`src/rtl/uart_rx_ctrl.sv`:
```
// uart_rx_ctrl: UART receiver, 2-flop rx synchroniser, start-bit validation and mid-bit sampling.
// Define UART_RX_PARITY_EN to add an even-parity bit between the data bits and the stop bit.
module uart_rx_ctrl #(
  parameter int DATA_BITS  = 8,
  parameter int OVERSAMPLE = 16
) (
  input  logic                 sys_clk,
  input  logic                 rst,
  input  logic                 sample_tick,
  input  logic                 rx,
  output logic [DATA_BITS-1:0] rx_data,
  output logic                 rx_valid,
  output logic                 frame_err,
  output logic                 parity_err,
  output logic                 busy,
  output logic [2:0]           state_dbg
);
  localparam int TW = $clog2(OVERSAMPLE);
  localparam int BW = $clog2(DATA_BITS);
  localparam logic [TW-1:0] T_MID  = TW'(OVERSAMPLE / 2 - 1);
  localparam logic [TW-1:0] T_END  = TW'(OVERSAMPLE - 1);
  localparam logic [BW-1:0] B_LAST = BW'(DATA_BITS - 1);

  typedef enum logic [2:0] {
    S_IDLE   = 3'd0,
    S_START  = 3'd1,
    S_DATA   = 3'd2,
    S_PARITY = 3'd3,
    S_STOP   = 3'd4,
    S_BREAK  = 3'd5
  } state_t;

  // Output contract: rx_valid / frame_err / parity_err are single-cycle strobes with no
  // back-pressure; rx_data is stable from the rx_valid cycle until the next rx_valid.
  logic                 rx_meta_q, rx_s_q;
  state_t               state_q, state_d;
  logic [TW-1:0]        tcnt_q, tcnt_d;
  logic [BW-1:0]        bcnt_q, bcnt_d;
  logic [DATA_BITS-1:0] shreg_q, shreg_d;
  logic [DATA_BITS-1:0] rx_data_q, rx_data_d;
  logic                 rx_valid_q, rx_valid_d;
  logic                 frame_err_q, frame_err_d;
`ifdef UART_RX_PARITY_EN
  logic                 par_bad_q, par_bad_d;
  logic                 parity_err_q, parity_err_d;
`endif

  always_comb begin
    state_d     = state_q;
    tcnt_d      = tcnt_q;
    bcnt_d      = bcnt_q;
    shreg_d     = shreg_q;
    rx_data_d   = rx_data_q;
    rx_valid_d  = 1'b0;
    frame_err_d = 1'b0;
`ifdef UART_RX_PARITY_EN
    par_bad_d    = par_bad_q;
    parity_err_d = 1'b0;
`endif
    case (state_q)
      S_IDLE: begin
        if (sample_tick && !rx_s_q) begin
          state_d = S_START;
          tcnt_d  = '0;
        end
      end
      S_START: begin
        if (sample_tick) begin
          if (tcnt_q == T_MID) begin
            // A start bit still low at its centre is genuine; anything else was a glitch.
            if (!rx_s_q) begin
              state_d = S_DATA;
              tcnt_d  = '0;
              bcnt_d  = '0;
            end else begin
              state_d = S_IDLE;
            end
          end else begin
            tcnt_d = tcnt_q + 1'b1;
          end
        end
      end
      S_DATA: begin
        if (sample_tick) begin
          if (tcnt_q == T_END) begin
            shreg_d = {rx_s_q, shreg_q[DATA_BITS-1:1]};
            tcnt_d  = '0;
            if (bcnt_q == B_LAST) begin
              bcnt_d = '0;
`ifdef UART_RX_PARITY_EN
              state_d = S_PARITY;
`else
              state_d = S_STOP;
`endif
            end else begin
              bcnt_d = bcnt_q + 1'b1;
            end
          end else begin
            tcnt_d = tcnt_q + 1'b1;
          end
        end
      end
`ifdef UART_RX_PARITY_EN
      S_PARITY: begin
        if (sample_tick) begin
          if (tcnt_q == T_END) begin
            par_bad_d = rx_s_q ^ (^shreg_q);
            tcnt_d    = '0;
            state_d   = S_STOP;
          end else begin
            tcnt_d = tcnt_q + 1'b1;
          end
        end
      end
`endif
      S_STOP: begin
        if (sample_tick) begin
          if (tcnt_q == T_END) begin
            tcnt_d = '0;
`ifdef UART_RX_PARITY_EN
            parity_err_d = par_bad_q;
`endif
            if (rx_s_q) begin
              rx_data_d  = shreg_q;
              rx_valid_d = 1'b1;
              state_d    = S_IDLE;
            end else begin
              frame_err_d = 1'b1;
              state_d     = S_BREAK;
            end
          end else begin
            tcnt_d = tcnt_q + 1'b1;
          end
        end
      end
      S_BREAK: begin
        if (rx_s_q) state_d = S_IDLE;
      end
      default: state_d = S_IDLE;
    endcase
  end

  always_ff @(posedge sys_clk) begin
    if (rst) begin
      rx_meta_q   <= 1'b1;
      rx_s_q      <= 1'b1;
      state_q     <= S_IDLE;
      tcnt_q      <= '0;
      bcnt_q      <= '0;
      shreg_q     <= '0;
      rx_data_q   <= '0;
      rx_valid_q  <= 1'b0;
      frame_err_q <= 1'b0;
`ifdef UART_RX_PARITY_EN
      par_bad_q    <= 1'b0;
      parity_err_q <= 1'b0;
`endif
    end else begin
      rx_meta_q   <= rx;
      rx_s_q      <= rx_meta_q;
      state_q     <= state_d;
      tcnt_q      <= tcnt_d;
      bcnt_q      <= bcnt_d;
      shreg_q     <= shreg_d;
      rx_data_q   <= rx_data_d;
      rx_valid_q  <= rx_valid_d;
      frame_err_q <= frame_err_d;
`ifdef UART_RX_PARITY_EN
      par_bad_q    <= par_bad_d;
      parity_err_q <= parity_err_d;
`endif
    end
  end

  assign rx_data   = rx_data_q;
  assign rx_valid  = rx_valid_q;
  assign frame_err = frame_err_q;
`ifdef UART_RX_PARITY_EN
  assign parity_err = parity_err_q;
`else
  assign parity_err = 1'b0;
`endif
  assign busy      = (state_q != S_IDLE);
  assign state_dbg = state_q;

endmodule

```
`config.mk`:
```
export PLATFORM = ihp-sg13g2
export DESIGN_NAME = uart_rx_ctrl
export DESIGN_NICKNAME = d
export VERILOG_FILES = /design/src/rtl/uart_rx_ctrl.sv
export SDC_FILE = /design/constraint.sdc
export NUM_CORES = 1
export LEC_CHECK = 0
export ABC_AREA = 1
export BUFFER_PORTS_ARGS = -buffer_cell sg13g2_buf_4
export CORE_AREA = 25 25 101 104
export DETAILED_ROUTE_END_ITERATION = 6
export DIE_AREA = 0 0 126 129
export PLACE_DENSITY = 0.75
export SLEW_MARGIN = 20
export SYNTH_ARGS = -nofsm -noshare
export SYNTH_HDL_FRONTEND = slang
export SYNTH_SLANG_ARGS = --single-unit
```
`constraint.sdc`:
```
create_clock -name sys_clk -period 0.9 [get_ports sys_clk]
set_input_delay 0.18 -clock sys_clk [delete_from_list [all_inputs] [get_ports sys_clk]]
set_output_delay 0.18 -clock sys_clk [all_outputs]
set_load 0.01 [all_outputs]
```
# Word-level counts from Yosys, hierarchy flattened
# Index checks and enable logic that the tools add are counted.
[totals]
ff_bits = 30
input_bits = 4
out_inout_bits = 15
word_cells = 74
[classes]
n_addsub = 2
eq_ne = 19
mux = 28
bitwise = 3
reduce_logical = 13
[op_table]
columns = ["op", "n"]
rows = [
  ["$mux 3", 16],
  ["$mux 4", 6],
  ["$ne 2x2->1 const B", 10],
  ["$pmux 3 s5", 1],
  ["$pmux 4 s3", 1],
  ["$eq 3x3->1 const B", 3],
  ["$reduce_and 9->1", 1],
  ["$pmux 3 s2", 1],
  ["$reduce_and 6->1", 1],
  ["$reduce_bool 3->1", 2],
  ["$reduce_and 5->1", 1],
  ["$add 4x1->4 const B", 1],
  ["$eq 4x3->1 const B", 1],
  ["$eq 4x4->1 const B", 1],
  ["$reduce_and 4->1", 1],
  ["$reduce_or 4->1", 1],
  ["$add 3x1->3 const B", 1],
  ["$eq 3x1->1 const B", 1],
  ["$eq 3x2->1 const B", 1],
  ["$logic_not 3->1", 1],
  ["$ne 3x3->1 const B", 1],
  ["$not 1->1", 3],
  ["$reduce_and 3->1", 1],
  ["$mux 1", 2],
  ["6 further kinds", 6],
]

# Depth between registers and ports, before layout
# Gate-level depths: netlist of the first run.
[logic_depth]
word_depth = 5
depth_mapped = 10

# Least setup slack after synthesis of the first run
# OpenSTA, ideal clock, no wires.
[synth_path]
path_type = "reg-to-reg"
start = "register state_q[1], in the netlist state_dbg[1]"
end = "register rx_data_q[3], in the netlist rx_data[3]"
t_arrival_ns = 0.875
t_required_ns = 0.778
path_slack_ns = -0.097
path_stages_with_launch = 9
synth_period_minus_slack_ns = 0.997
path_cell_list = "dfrbpq_1 > nor2_2 > nand2_1 > inv_1 > nand3_1 > buf_4 > buf_8 > o21ai_1 > a21oi_1"
[synth_between]
elab_chain_cells = 2
[synth_lines]
columns = ["element", "line", "text"]
rows = [
  ["from (decl)", "36", "state_t state_q, state_d;"],
  ["from (signal assigned)", "161", "state_q <= state_d;"],
  ["$eq 3x3->1", "60", "case (state_q)"],
  ["$reduce_and 4->1 (no line)", "--", ""],
  ["to (signal assigned)", "165", "rx_data_q <= rx_data_d;"],
  ["to (decl)", "40", "logic [DATA_BITS-1:0] rx_data_q, rx_data_d;"],
]
# Every way passes these cells.
# A chain may end at the register's enable or synchronous reset.

# Worst setup path in the final report of the first run
[layout_path]
start = "register state_q[2], in the netlist state_dbg[2]"
end = "register state_q[1], in the netlist state_dbg[1]"
[layout_between]
elab_chain_cells = 3
elab_cells_between_ends = 16
[layout_lines]
columns = ["element", "line"]
rows = [
  ["$eq 3x2->1 (tied with other cells)", "60"],
  ["$ne 2x2->1 (no line)", "--"],
  ["$reduce_and 9->1 (no line)", "--"],
]
# Several ways; a longest one is shown, not always the timed one.

==> results.md, run 1 <==
* Routed length per instance at 17.6 µm
* Pint at 2.90 mW
* # DRC at 0
* RSZ-0062 raised after global routing: yes
* Critical path required time at 1.00 ns
* Failing checks: setup timing
* Layout cell share with drive strength beyond 1 at 31.1%
* Register share of total power at 50.2%
* Slew headroom at 94.0%
* # clock sinks at 30
* Final hold vios at 0
* Die Y-Extent at 129 µm
* Cell Area, Placed at 3660 µm²
* H-tree depth at 3
* I/O pin count at 19
* I/O Buffers at 17
* FILL cells at 293
* Sequential share of the synthesized area at 51.5%
* Metal4 wire length at 255 µm
* Critical Path Sink Type: flop
* Synthesized flop and latch total at 30
* Worst Hold Class: in -> reg
* Kind of critical path: reg -> reg
* TritonCTS Buffers at 9
* Final core occ at 72.9%
* Max-fanout violation count at 0
* GPL Wtd Cong at 0.485
* Ys Warns at 1
* Fin nets at 317
* Clock Root Buffer: buf_4
* DRT Pass-1 Iters at 4
* Ys flop type: dfrbpq_1
* F_max at 941 MHz
* N_diodes at 0
* Clk slew on worst S/H paths at 0.05 ns
* Avg Cell Area, Syn at 14.4 µm²
* Final design area excluding fillers at 4150 µm²
* Gr usage total at 5.05%
* Grt ovf at 0
* Crit share post-route at 118%
* Clock Skew at 0.0124 ns
* Comb pwr share at 30.1%
* Internal reg-to-reg setup slack at -0.16 ns
* Detailed Route WL at 5.60 mm
* CTS Hold Bufs at 0
* Die ar. at 16300 µm²
* Tapcell count at 0
* Switch share at 26.0%
* Chip width at 126 µm
* Area occupied by multi-input gates at 1250 µm²
* Vias in the first global route at 1526
* Clock Path Buffers at 2
* Vias per cell at 4.86
* Initial core utilization at 50.1%
* Net Switching at 1.02 mW
* Critical path arrival at 1.17 ns
* Hold Crit Start: rst
* Hold Path Stages at 2
* Reg2reg end: state_dbg[1]$_SDFFE_PP0P_
* First-pass GRT wire length at 8.91 mm
* Vias at 1545
* Post-Place Setup Slack at -0.155 ns
* CTS tree: built
* Metal3 wire len at 2.22 mm
* Pin count of the biggest net entering global routing at 9
* Clk Latency, worst-skew pair at 0.23 ns
* DRT Metal2 WL at 3.12 mm
* Post-synth top area share at 51.5%
* R2R Path Start: state_dbg[2]$_SDFFE_PP0P_
* Initial antenna violation count at 0
* Top cells by count, synth: nand2_1 (33), dfrbpq_1 (30), inv_1 (30), a21oi_1 (21), nor2_1 (19)
* Tightest hold margin at 0.117 ns
* Post-route setup slack at -0.162 ns
* Min-Delay Endpoint: frame_err$_SDFF_PP0_
* ANT nets after route at 0
* 1st-iter DRT viols at 77
* Post-synth cell types at 23
* Std cell rows at 20
* Clock share of power at 19.8%
* Power density over the cells at 945 nW/µm²
* Biggest fanout along the worst timing path at 6
* Top-count cell post-synth: nand2_1
* Minimum clock period at 1.06 ns
* FF/Latch Area at 1480 µm²
* Post-DP HPWL at 3.89 mm
* Slew Viols, Final at 0
* Status: finished, violations left
* # setup viols final at 27
* Synth-to-Final Area Change at 45.6%
* Reg2Reg Depth at 9
* Peak VDD IR at 0.0105 V
* Max cap viols at 0
* Worst Max-Slew Pin Slew at 0.150 ns
* Core footprint at 5700 µm²
* Yosys top cell by area: dfrbpq_1
* Startpoint types: flop
* Synth Instances at 198
* Dominant cells by area after synthesis: dfrbpq_1 (51%), nand2_1 (8.4%), a21oi_1 (6.7%)
* Pleak at 119 nW
* Synth Cell Area at 2850 µm²
cell families after synthesis:
| family | Yosys count | synth area share [%] |
|---|---|---|
| buf+inv | 36 | 8.33 |
| flops | 30 | 51.5 |
| simple gates | 91 | 27.1 |
| xor+xnor | 1 | 0.509 |
| compound gates | 38 | 12.1 |
| other cells | 2 | 0.509 |
flip-flops by register name (all words and copies together), names as in the netlist:
register   count
rx_data        8
shreg_q        8
tcnt_q         4
bcnt_q         3
state_dbg      3
frame_err      1
rx_meta_q      1
rx_s_q         1
rx_valid       1
worst max-delay path: stages (launching register included):
cell	delay [ns]
dfrbpq_2	0.24
buf_8	0.10
nand2_2	0.05
inv_2	0.03
buf_2	0.08
nand2_1	0.04
nor2b_2	0.14
nand3_1	0.14
nand2_1	0.08
nor2b_1	0.04
power by group through the flow:
stage | Clock, mW | Combinational [mW] | Sequential [mW]
3_3_place_gp | 0 | 0.901 | 1.98
5_1_grt | 0.868 | 1.30 | 1.97
6_report | 0.776 | 1.18 | 1.97
2_1_floorplan | 0 | 0.563 | 1.98
4_1_cts | 0.800 | 1.05 | 1.96
3_5_place_dp | 0 | 0.914 | 1.98
placed cells by master, fill, tap and decap left out, types with 5 or more instances in the layout:
cell / synthesis / routed
tiehi: 1 / 30
buf_8: 1 / 5
inv_1: 30 / 26
nor2_2: 3 / 12
a21oi_1: 21 / 19
dfrbpq_2: 0 / 5
dfrbpq_1: 30 / 25
buf_2: 0 / 14
buf_1: 3 / 47
nand2_1: 33 / 21
o21ai_1: 17 / 17
nand2_2: 5 / 17
nor2_1: 19 / 10
nand3_1: 12 / 12
buf_4: 2 / 29
worst max-delay path by stage:
| stage | from | end | slack (ns) | depth (start not counted) |
|---|---|---|---|---|
| after floorplan | tcnt_q[1]$_SDFFE_PP0P_ | rx_data[3]$_SDFFE_PP0P_ | -0.06 | 9 |
| after global placement | tcnt_q[1]$_SDFFE_PP0P_ | state_dbg[2]$_SDFFE_PP0P_ | -0.14 | 10 |
| final | state_dbg[2]$_SDFFE_PP0P_ | state_dbg[1]$_SDFFE_PP0P_ | -0.16 | 9 |
| after detailed placement | tcnt_q[1]$_SDFFE_PP0P_ | state_dbg[2]$_SDFFE_PP0P_ | -0.16 | 10 |
| after global routing | tcnt_q[1]$_SDFFE_PP0P_ | state_dbg[1]$_SDFFE_PP0P_ | -0.24 | 9 |
| after CTS | state_dbg[0]$_SDFFE_PP0P_ | tcnt_q[2]$_SDFFE_PP0P_ | -0.12 | 10 |
per-stage QoR:
step	total power, mW	TNS, ns	cells
after global routing	4.14	-5.70	318
after floorplan	2.54	-0.307	227
after detailed placement	2.89	-2.51	289
after CTS	3.81	-2.66	314
final	3.93	-3.33	318
after global placement	2.88	-1.66	289
layout make-up:
cell class | instances | area share (%)
Clock buffer | 14 | 4.02
Clock inverter | 2 | 0.262
Inverter | 30 | 4.37
Multi-Input combinational cell | 130 | 30.1
Sequential cell | 30 | 35.6
Tie cell | 31 | 5.41
Timing Repair Buffer | 81 | 20.2
per-layer routing:
metal	share of wire, %	track usage [%]	vias up
Metal3	40	7.41	47
Metal4	4.6	0	0
Metal2	56	13.6	637
Metal1	-	-	861
Metal5	0	0	-
timing repair:
item | CTS | global route
setup endpoints to repair | 29 | 30
hold endpoints to repair | 0 | 0
gates resized for setup | 32 | 19
pin swaps | 11 | 10
setup buffers | 10 | 6
gates cloned | 0 | 0
(Power assumes the default switching activity.)
==> run 2: changes to the inputs <==
==> config.mk (replaced) <==
export PLATFORM = ihp-sg13g2
export DESIGN_NAME = uart_rx_ctrl
export DESIGN_NICKNAME = d
export VERILOG_FILES = /design/src/rtl/uart_rx_ctrl.sv
export SDC_FILE = /design/constraint.sdc
export NUM_CORES = 1
export LEC_CHECK = 0
export BUFFER_PORTS_ARGS = -buffer_cell sg13g2_buf_2
export CORE_AREA = 25 25 102 105
export DETAILED_ROUTE_END_ITERATION = 6
export DIE_AREA = 0 0 127 130
export PLACE_DENSITY = 0.76
export SLEW_MARGIN = 20
export SYNTH_ARGS = -nofsm -noshare
export SYNTH_HDL_FRONTEND = slang
export SYNTH_SLANG_ARGS = --single-unit
==> run 2 against run 1 <==
  * The run still ends with setup timing unresolved
  * Global-route usage grew 0.28 points
  * Routed wire length grew 25%
  * Cell area grew 4.5%
  * Die area grew 1.6%
  * Maximum frequency shrank 9.6%
  * Register-to-register slack lost 0.11 ns
  * Critical endpoint is now state_dbg[2]$_SDFFE_PP0P_
  * Largest power group unchanged
  * Highest routed layer unchanged
==> results.md, run 2 <==
* Failing checks: setup timing
* Max-fanout violation count at 0 (unchanged)
* Hold Crit Start: rx
* N_diodes at 0 (unchanged)
* ANT nets after route at 0 (unchanged)
* Critical path arrival at 1.27 ns (+0.10 ns)
* Die Y-Extent at 130 µm (+0.78%)
* Top-count cell post-synth: nand2_1
* Ys flop type: dfrbpq_1
* Post-synth cell types at 32 (+39%)
* DRT Pass-1 Iters at 4 (unchanged)
* CP cell instances: buf_2 -> nor2_2 -> nand2_2 -> a221oi_1 -> buf_1 -> mux2_1 -> a21oi_2
* Routed length per instance at 22.3 µm (+27%)
* Synth Cell Area at 2950 µm² (+3.5%)
* Initial antenna violation count at 0 (unchanged)
* 1st-iter DRT viols at 88 (+14%)
* Std cell rows at 20 (unchanged)
* Synthesized flop and latch total at 30 (unchanged)
* Slowest-stage cell, CP: dfrbpq_2
* Final setup TNS at -3.92 ns (-0.596 ns)
* Avg Cell Area, Syn at 15.7 µm² (+9.0%)
* Max cap viols at 0 (unchanged)
* Gr usage total at 5.33% (+0.28 points)
* Synth-to-Final Area Change at 47.1%
* First-pass GRT wire length at 9.82 mm (+10%)
* Clock Path Buffers at 2 (unchanged)
* Commonest non-fill, non-tap cell in the layout: buf_1
* Slew headroom at 91.3% (-2.8 points)
* # clock sinks at 30 (unchanged)
* CTS Hold Bufs at 0 (unchanged)
* Post-route setup slack at -0.275 ns (-0.113 ns)
* Vias in the first global route at 1654 (+8.4%)
* I/O pin count at 19 (unchanged)
* Tightest hold margin at 0.132 ns (+0.0150 ns)
* # setup viols final at 29 (+7.4%)
* CP Launch Point: state_dbg[1]$_SDFFE_PP0P_
* F_max at 851 MHz (-9.6%)
* # DRC at 0 (unchanged)
* Yosys top cell by area: dfrbpq_1
* Sequential share of the synthesized area at 49.8% (-1.7 points)
* Buf/Inv on CP at 2 (-1)
* Critical path required time at 0.99 ns (about the same)
* H-tree depth at 3 (unchanged)
* Biggest fanout along the worst timing path at 6 (unchanged)
* Pleak at 119 nW (about the same)
* Worst Hold Class: in -> reg
* Crit share post-route at 131% (+13 points)
* Synth Instances at 188 (-5.1%)
* Worst Max-Slew Pin Slew at 0.219 ns (+0.0692 ns)
* Critical path's top delay family: compound AO/OA/AOI/OAI gates
* CTS tree: built
* Clock Root Buffer: buf_4
* Kind of critical path: reg -> reg
* Commonest non-fill, non-tap cells in the layout: buf_1 (54), nand2_2 (36), buf_2 (31), tiehi (30), dfrbpq_1 (23)
* Dominant cells by area after synthesis: dfrbpq_1 (50%), nand2_1 (8.8%), a21oi_1 (8.0%)
* Initial core utilization at 51.2% (+1.1 points)
* Grt ovf at 0 (unchanged)
* Finished Layout Cells at 313 (-1.6%)
* Power density over the cells at 615 nW/µm² (-35%)
* Clk Latency, worst-skew pair at 0.22 ns (about the same)
* FILL cells at 248 (-15%)
* Ys Warns at 1 (unchanged)
* Detailed Route WL at 7.00 mm (+25%)
* Pin count of the biggest net entering global routing at 9 (unchanged)
* I/O Buffers at 17 (unchanged)
* Post-Place Setup Slack at -0.167 ns (-0.0114 ns)
* Core footprint at 5770 µm² (+1.3%)
* R2R Path Start: state_dbg[1]$_SDFFE_PP0P_
* Slew Viols, Final at 0 (unchanged)
* TritonCTS Buffers at 9 (unchanged)
* Fin nets at 313 (-1.3%)
* Minimum clock period at 1.18 ns (+0.113 ns)
* GPL Wtd Cong at 0.473 (-2.4%)
* Peak VDD IR at 0.0119 V (+13%)
* Final hold vios at 0 (unchanged)
* Top cells by count, synth: nand2_1 (36), dfrbpq_1 (30), a21oi_1 (26), o21ai_1 (12), nor2_1 (11)
* Startpoint types: flop
* Clk slew on worst S/H paths at 0.04 ns (about the same)
* Worst path max stage delay at 0.22 ns (-0.02 ns)
* RSZ-0062 raised after global routing: yes
* Vias per cell at 5.63 (+16%)
* Chip width at 127 µm (+0.79%)
* Tapcell count at 0 (unchanged)
* Status: finished, violations left
* Critical Path Sink Type: flop
* Vias at 1763 (+14%)
* Placed Cells incl. Taps at 283 (-2.1%)
* Clock Skew at 0.00644 ns (-0.00597 ns)
* Die ar. at 16500 µm² (+1.6%)
* Post-DP HPWL at 4.31 mm (+11%)
* Layout cell share with drive strength beyond 1 at 39.3% (+8.2 points)
* Post-synth top area share at 49.8% (-1.7 points)
run 2: changes by cell type after synthesis, sizes merged, moves of 4 or more:
| cell | previous run | this run |
|---|---|---|
| a21oi | 21 | 27 |
| o21ai | 17 | 12 |
| or2 | 0 | 4 |
| nand3 | 12 | 3 |
| nor2 | 22 | 14 |
| inv | 30 | 7 |
| and2 | 0 | 4 |
| or3 | 0 | 4 |
run 2: logic make-up (layout without fill, tap and decap cells):
family,Yosys count,after routing,share of synthesized area (%)
simple gates,91,91,27.6
flops,30,30,49.8
compound gates,45,45,14.7
xor+xnor,1,1,0.491
other cells,2,31,0.491
mux,3,3,1.84
buf+inv,16,112,5.10
run 2: final cells by class:
| class | instances | area, µm² | share of cell area, % |
|---|---|---|---|
| multi-input cells | 140 | 1580 | 36.3 |
| flip-flops and latches | 30 | 1480 | 34.1 |
| repair buffers | 90 | 847 | 19.5 |
| tie cells | 31 | 225 | 5.18 |
| clock buffers | 13 | 160 | 3.68 |
| inverters | 7 | 39.9 | 0.919 |
| clock inverters | 2 | 10.9 | 0.251 |
run 2: timing repair:
item                       in CTS  in global routing
setup buffers                   3                 13
resized for setup              36                 33
setup endpoints to repair      29                 31
pin swaps                      23                 34
run 2: path summary, 6_finish.rpt:
check                                                 end  slack (ns)  cells past startpoint
worst min-delay path                 rx_meta_q$_SDFF_PP1_        0.13                      2
worst min register to register          rx_s_q$_SDFF_PP1_        0.29                      1
worst max register to register  state_dbg[2]$_SDFFE_PP0P_       -0.28                      7
worst max-delay path            state_dbg[2]$_SDFFE_PP0P_       -0.28                      7
run 2: metrics by stage:
step	instance area, µm²	total power [mW]	utilization [%]
6_report	4340	2.67	75.3
5_1_grt	4340	2.75	75.3
4_1_cts	4090	2.66	70.9
3_5_place_dp	3740	1.91	64.8
3_3_place_gp	3740	1.91	64.8
2_1_floorplan	3250	1.88	-
run 2: routing by layer:
metal	global-route usage (%)	vias to the layer above	wire [µm]
Metal3	7.53	55	2700
Metal4	0.273	0	389
Metal5	0	-	0
Metal1	-	890	-
Metal2	14.2	818	3910
run 2: power breakdown:
group          switching (mW)  internal [mW]
clock network           0.343          0.422
logic                  0.0692         0.0350
registers             0.00390           1.80
total                   0.417           2.26
==> run 3: changes to the inputs <==
--- a/config.mk
+++ b/config.mk
@@ -6,10 +6,12 @@
 export NUM_CORES = 1
 export LEC_CHECK = 0
 export BUFFER_PORTS_ARGS = -buffer_cell sg13g2_buf_2
-export CORE_AREA = 25 25 102 105
+export CELL_PAD_IN_SITES_DETAIL_PLACEMENT = 1
+export CELL_PAD_IN_SITES_GLOBAL_PLACEMENT = 2
+export CORE_AREA = 25 25 118 121
 export DETAILED_ROUTE_END_ITERATION = 6
-export DIE_AREA = 0 0 127 130
-export PLACE_DENSITY = 0.76
+export DIE_AREA = 0 0 143 146
+export PLACE_DENSITY = 0.78
 export SLEW_MARGIN = 20
 export SYNTH_ARGS = -nofsm -noshare
 export SYNTH_HDL_FRONTEND = slang
==> run 3 against run 2 <==
  * The run still ends with setup timing unresolved
  * Register-to-register slack better by 0.04 ns
  * Cell area grew 3.6%
  * Combinational power is essentially flat
  * Routed wire length grew 2.9%
  * Critical endpoint unchanged
  * Highest routed layer unchanged
==> results.md, run 3 (synthesized netlist as in run 2, its figures left out) <==
* Buf/Inv on CP at 4 (+2)
* Metal3 wire len at 2.91 mm (+7.6%)
* Pin count of the biggest net entering global routing at 9 (unchanged)
* Die ar. at 20900 µm² (+26%)
* DRT Metal2 WL at 4.25 mm (+8.8%)
* Tightest hold margin at 0.120 ns (-0.0120 ns)
* Vias at 1644 (-6.7%)
* Initial antenna violation count at 0 (unchanged)
* Worst path max stage delay at 0.21 ns (about the same)
* Tapcell count at 0 (unchanged)
* Synth-to-Final Area Change at 52.4%
* Comb pwr share at 3.8% (about the same)
* Design Power at 2.71 mW (+1.2%)
* # DRC at 0 (unchanged)
* Peak VDD IR at 0.00528 V (-56%)
* Core footprint at 8710 µm² (+51%)
* Layout cell share with drive strength beyond 1 at 36.2% (-3.1 points)
* Clk Latency, worst-skew pair at 0.23 ns (about the same)
* Register share of total power at 66.6% (-0.9 points)
* Vias per cell at 5.09 (-9.6%)
* Clock share of power at 29.6% (+1.0 points)
* Pleak at 255 nW (+110%)
* Failing checks: setup timing
* Chip width at 143 µm (+13%)
* Worst Max-Slew Pin Slew at 0.239 ns (+0.0193 ns)
* H-tree depth at 3 (unchanged)
* Critical Path Sink Type: flop
* Switch share at 16.1% (+0.56 points)
* Crit path top cell by count: buf_1
* Max cap viols at 0 (unchanged)
* Routed length per instance at 22.3 µm (-0.33%)
* Max-fanout violation count at 0 (unchanged)
* Metal4 wire length at 39 µm (-90%)
* Grt ovf at 0 (unchanged)
* I/O Buffers at 17 (unchanged)
* Top Layer Used: Metal4
* F_max at 881 MHz (+3.6%)
* N_diodes at 0 (unchanged)
* Vias in the first global route at 1779 (+7.6%)
* Pint at 2.27 mW (+0.55%)
* Clock Skew at 0.00828 ns (+0.00184 ns)
* # setup viols final at 30 (+3.4%)
* Post-DP HPWL at 4.91 mm (+14%)
* Slew Viols, Final at 0 (unchanged)
* Slowest-stage cell, CP: dfrbpq_2
* Status: finished, violations left
* Final hold vios at 0 (unchanged)
* Worst Hold Class: in -> reg
* Fin nets at 322 (+2.9%)
* Clk slew on worst S/H paths at 0.04 ns (about the same)
* Internal reg-to-reg setup slack at -0.23 ns (+0.04 ns)
* Biggest fanout along the worst timing path at 5 (-1)
* Clock Path Buffers at 2 (unchanged)
* RSZ-0062 raised after global routing: yes
* CTS Hold Bufs at 0 (unchanged)
* CP cell instances: buf_8 -> buf_1 -> buf_1 -> a221oi_1 -> buf_2 -> mux2_1 -> a21oi_1
* Power density over the cells at 601 nW/µm² (-2.3%)
* TritonCTS Buffers at 9 (unchanged)
* Final core occ at 51.7% (-24 points)
* Critical path's top delay family: buffers and inverters
* # clock sinks at 30 (unchanged)
* Gr usage total at 4.77% (-0.56 points)
* ANT nets after route at 0 (unchanged)
* Commonest non-fill, non-tap cells in the layout: buf_1 (59), tiehi (30), nand2_2 (28), buf_2 (27), dfrbpq_1 (24)
* Initial core utilization at 33.9% (-17 points)
* I/O pin count at 19 (unchanged)
* Critical path arrival at 1.24 ns (-0.03 ns)
* First-pass GRT wire length at 11.0 mm (+12%)
* Detailed Route WL at 7.20 mm (+2.9%)
* Minimum clock period at 1.13 ns (-0.0410 ns)
* Commonest non-fill, non-tap cell in the layout: buf_1
* Clock Root Buffer: buf_4
* Post-route setup slack at -0.234 ns (+0.0410 ns)
* CTS tree: built
* FILL cells at 626 (+150%)
* Net Switching at 0.437 mW (+4.9%)
* Crit share post-route at 126% (-4.6 points)
* Critical path required time at 1.00 ns (about the same)
* 1st-iter DRT viols at 66 (-25%)
* GPL Wtd Cong at 0.494 (+4.4%)
* Kind of critical path: reg -> reg
* Std cell rows at 25 (+25%)
* Post-Place Setup Slack at -0.206 ns (-0.0392 ns)
* DRT Pass-1 Iters at 4 (unchanged)
* Startpoint types: flop
* Die Y-Extent at 146 µm (+12%)
* Slew headroom at 90.5% (-0.77 points)
[run 3: power by group through the flow]
stage	clock network, mW	logic (mW)	registers (mW)
floorplan	0	0.0525	1.82
CTS	0.822	0.0968	1.80
global route	0.904	0.117	1.80
detailed placement	0	0.0911	1.82
global placement	0	0.0904	1.82
finish	0.800	0.104	1.80
[run 3: worst paths after layout]
check	start	to	cells after the start
worst min-delay path	rx	rx_meta_q$_SDFF_PP1_	2
worst max-delay path	state_dbg[1]$_SDFFE_PP0P_	state_dbg[2]$_SDFFE_PP0P_	7
worst max register to register	state_dbg[1]$_SDFFE_PP0P_	state_dbg[2]$_SDFFE_PP0P_	7
worst min register to register	rx_meta_q$_SDFF_PP1_	rx_s_q$_SDFF_PP1_	1
[run 3: metal layers]
metal / GRT usage (%) / vias to the layer above
Metal4: 0 / 0
Metal5: 0 / -
Metal3: 7.32 / 8
Metal2: 12.2 / 728
Metal1: - / 908
[run 3: worst reg2reg max path, stage by stage, from the launching register on]
cell      delay (ns)
dfrbpq_2        0.21
buf_8           0.09
buf_1           0.08
buf_1           0.08
a221oi_1        0.20
buf_2           0.14
mux2_1          0.16
a21oi_1         0.06
[run 3: cell type report]
cell class                 instances  area, µm²  area share [%]
tie                               31        225            5.00
inverter                           7       39.9           0.887
sequential                        30       1480            32.9
clock inverter                     2       10.9           0.242
multi-input combinational        140       1530            34.1
clock buffer                      14        167            3.71
timing repair buffer              99       1040            23.2
[run 3: through the flow]
stage | cell area, µm² | setup TNS (ns) | instances
6_report | 4500 | -4.36 | 323
5_1_grt | 4500 | -6.52 | 323
4_1_cts | 4300 | -3.53 | 314
3_5_place_dp | 3780 | -4.18 | 286
3_3_place_gp | 3780 | -3.54 | 286
2_1_floorplan | 3250 | -0.635 | 217
[run 3: what timing repair did]
item                                    in CTS  in global routing
pin swaps                                   35                 30
setup buffers                               13                 10
endpoints found under the setup margin      31                 32
resized for setup                           49                 22
gates cloned                                 0                  0
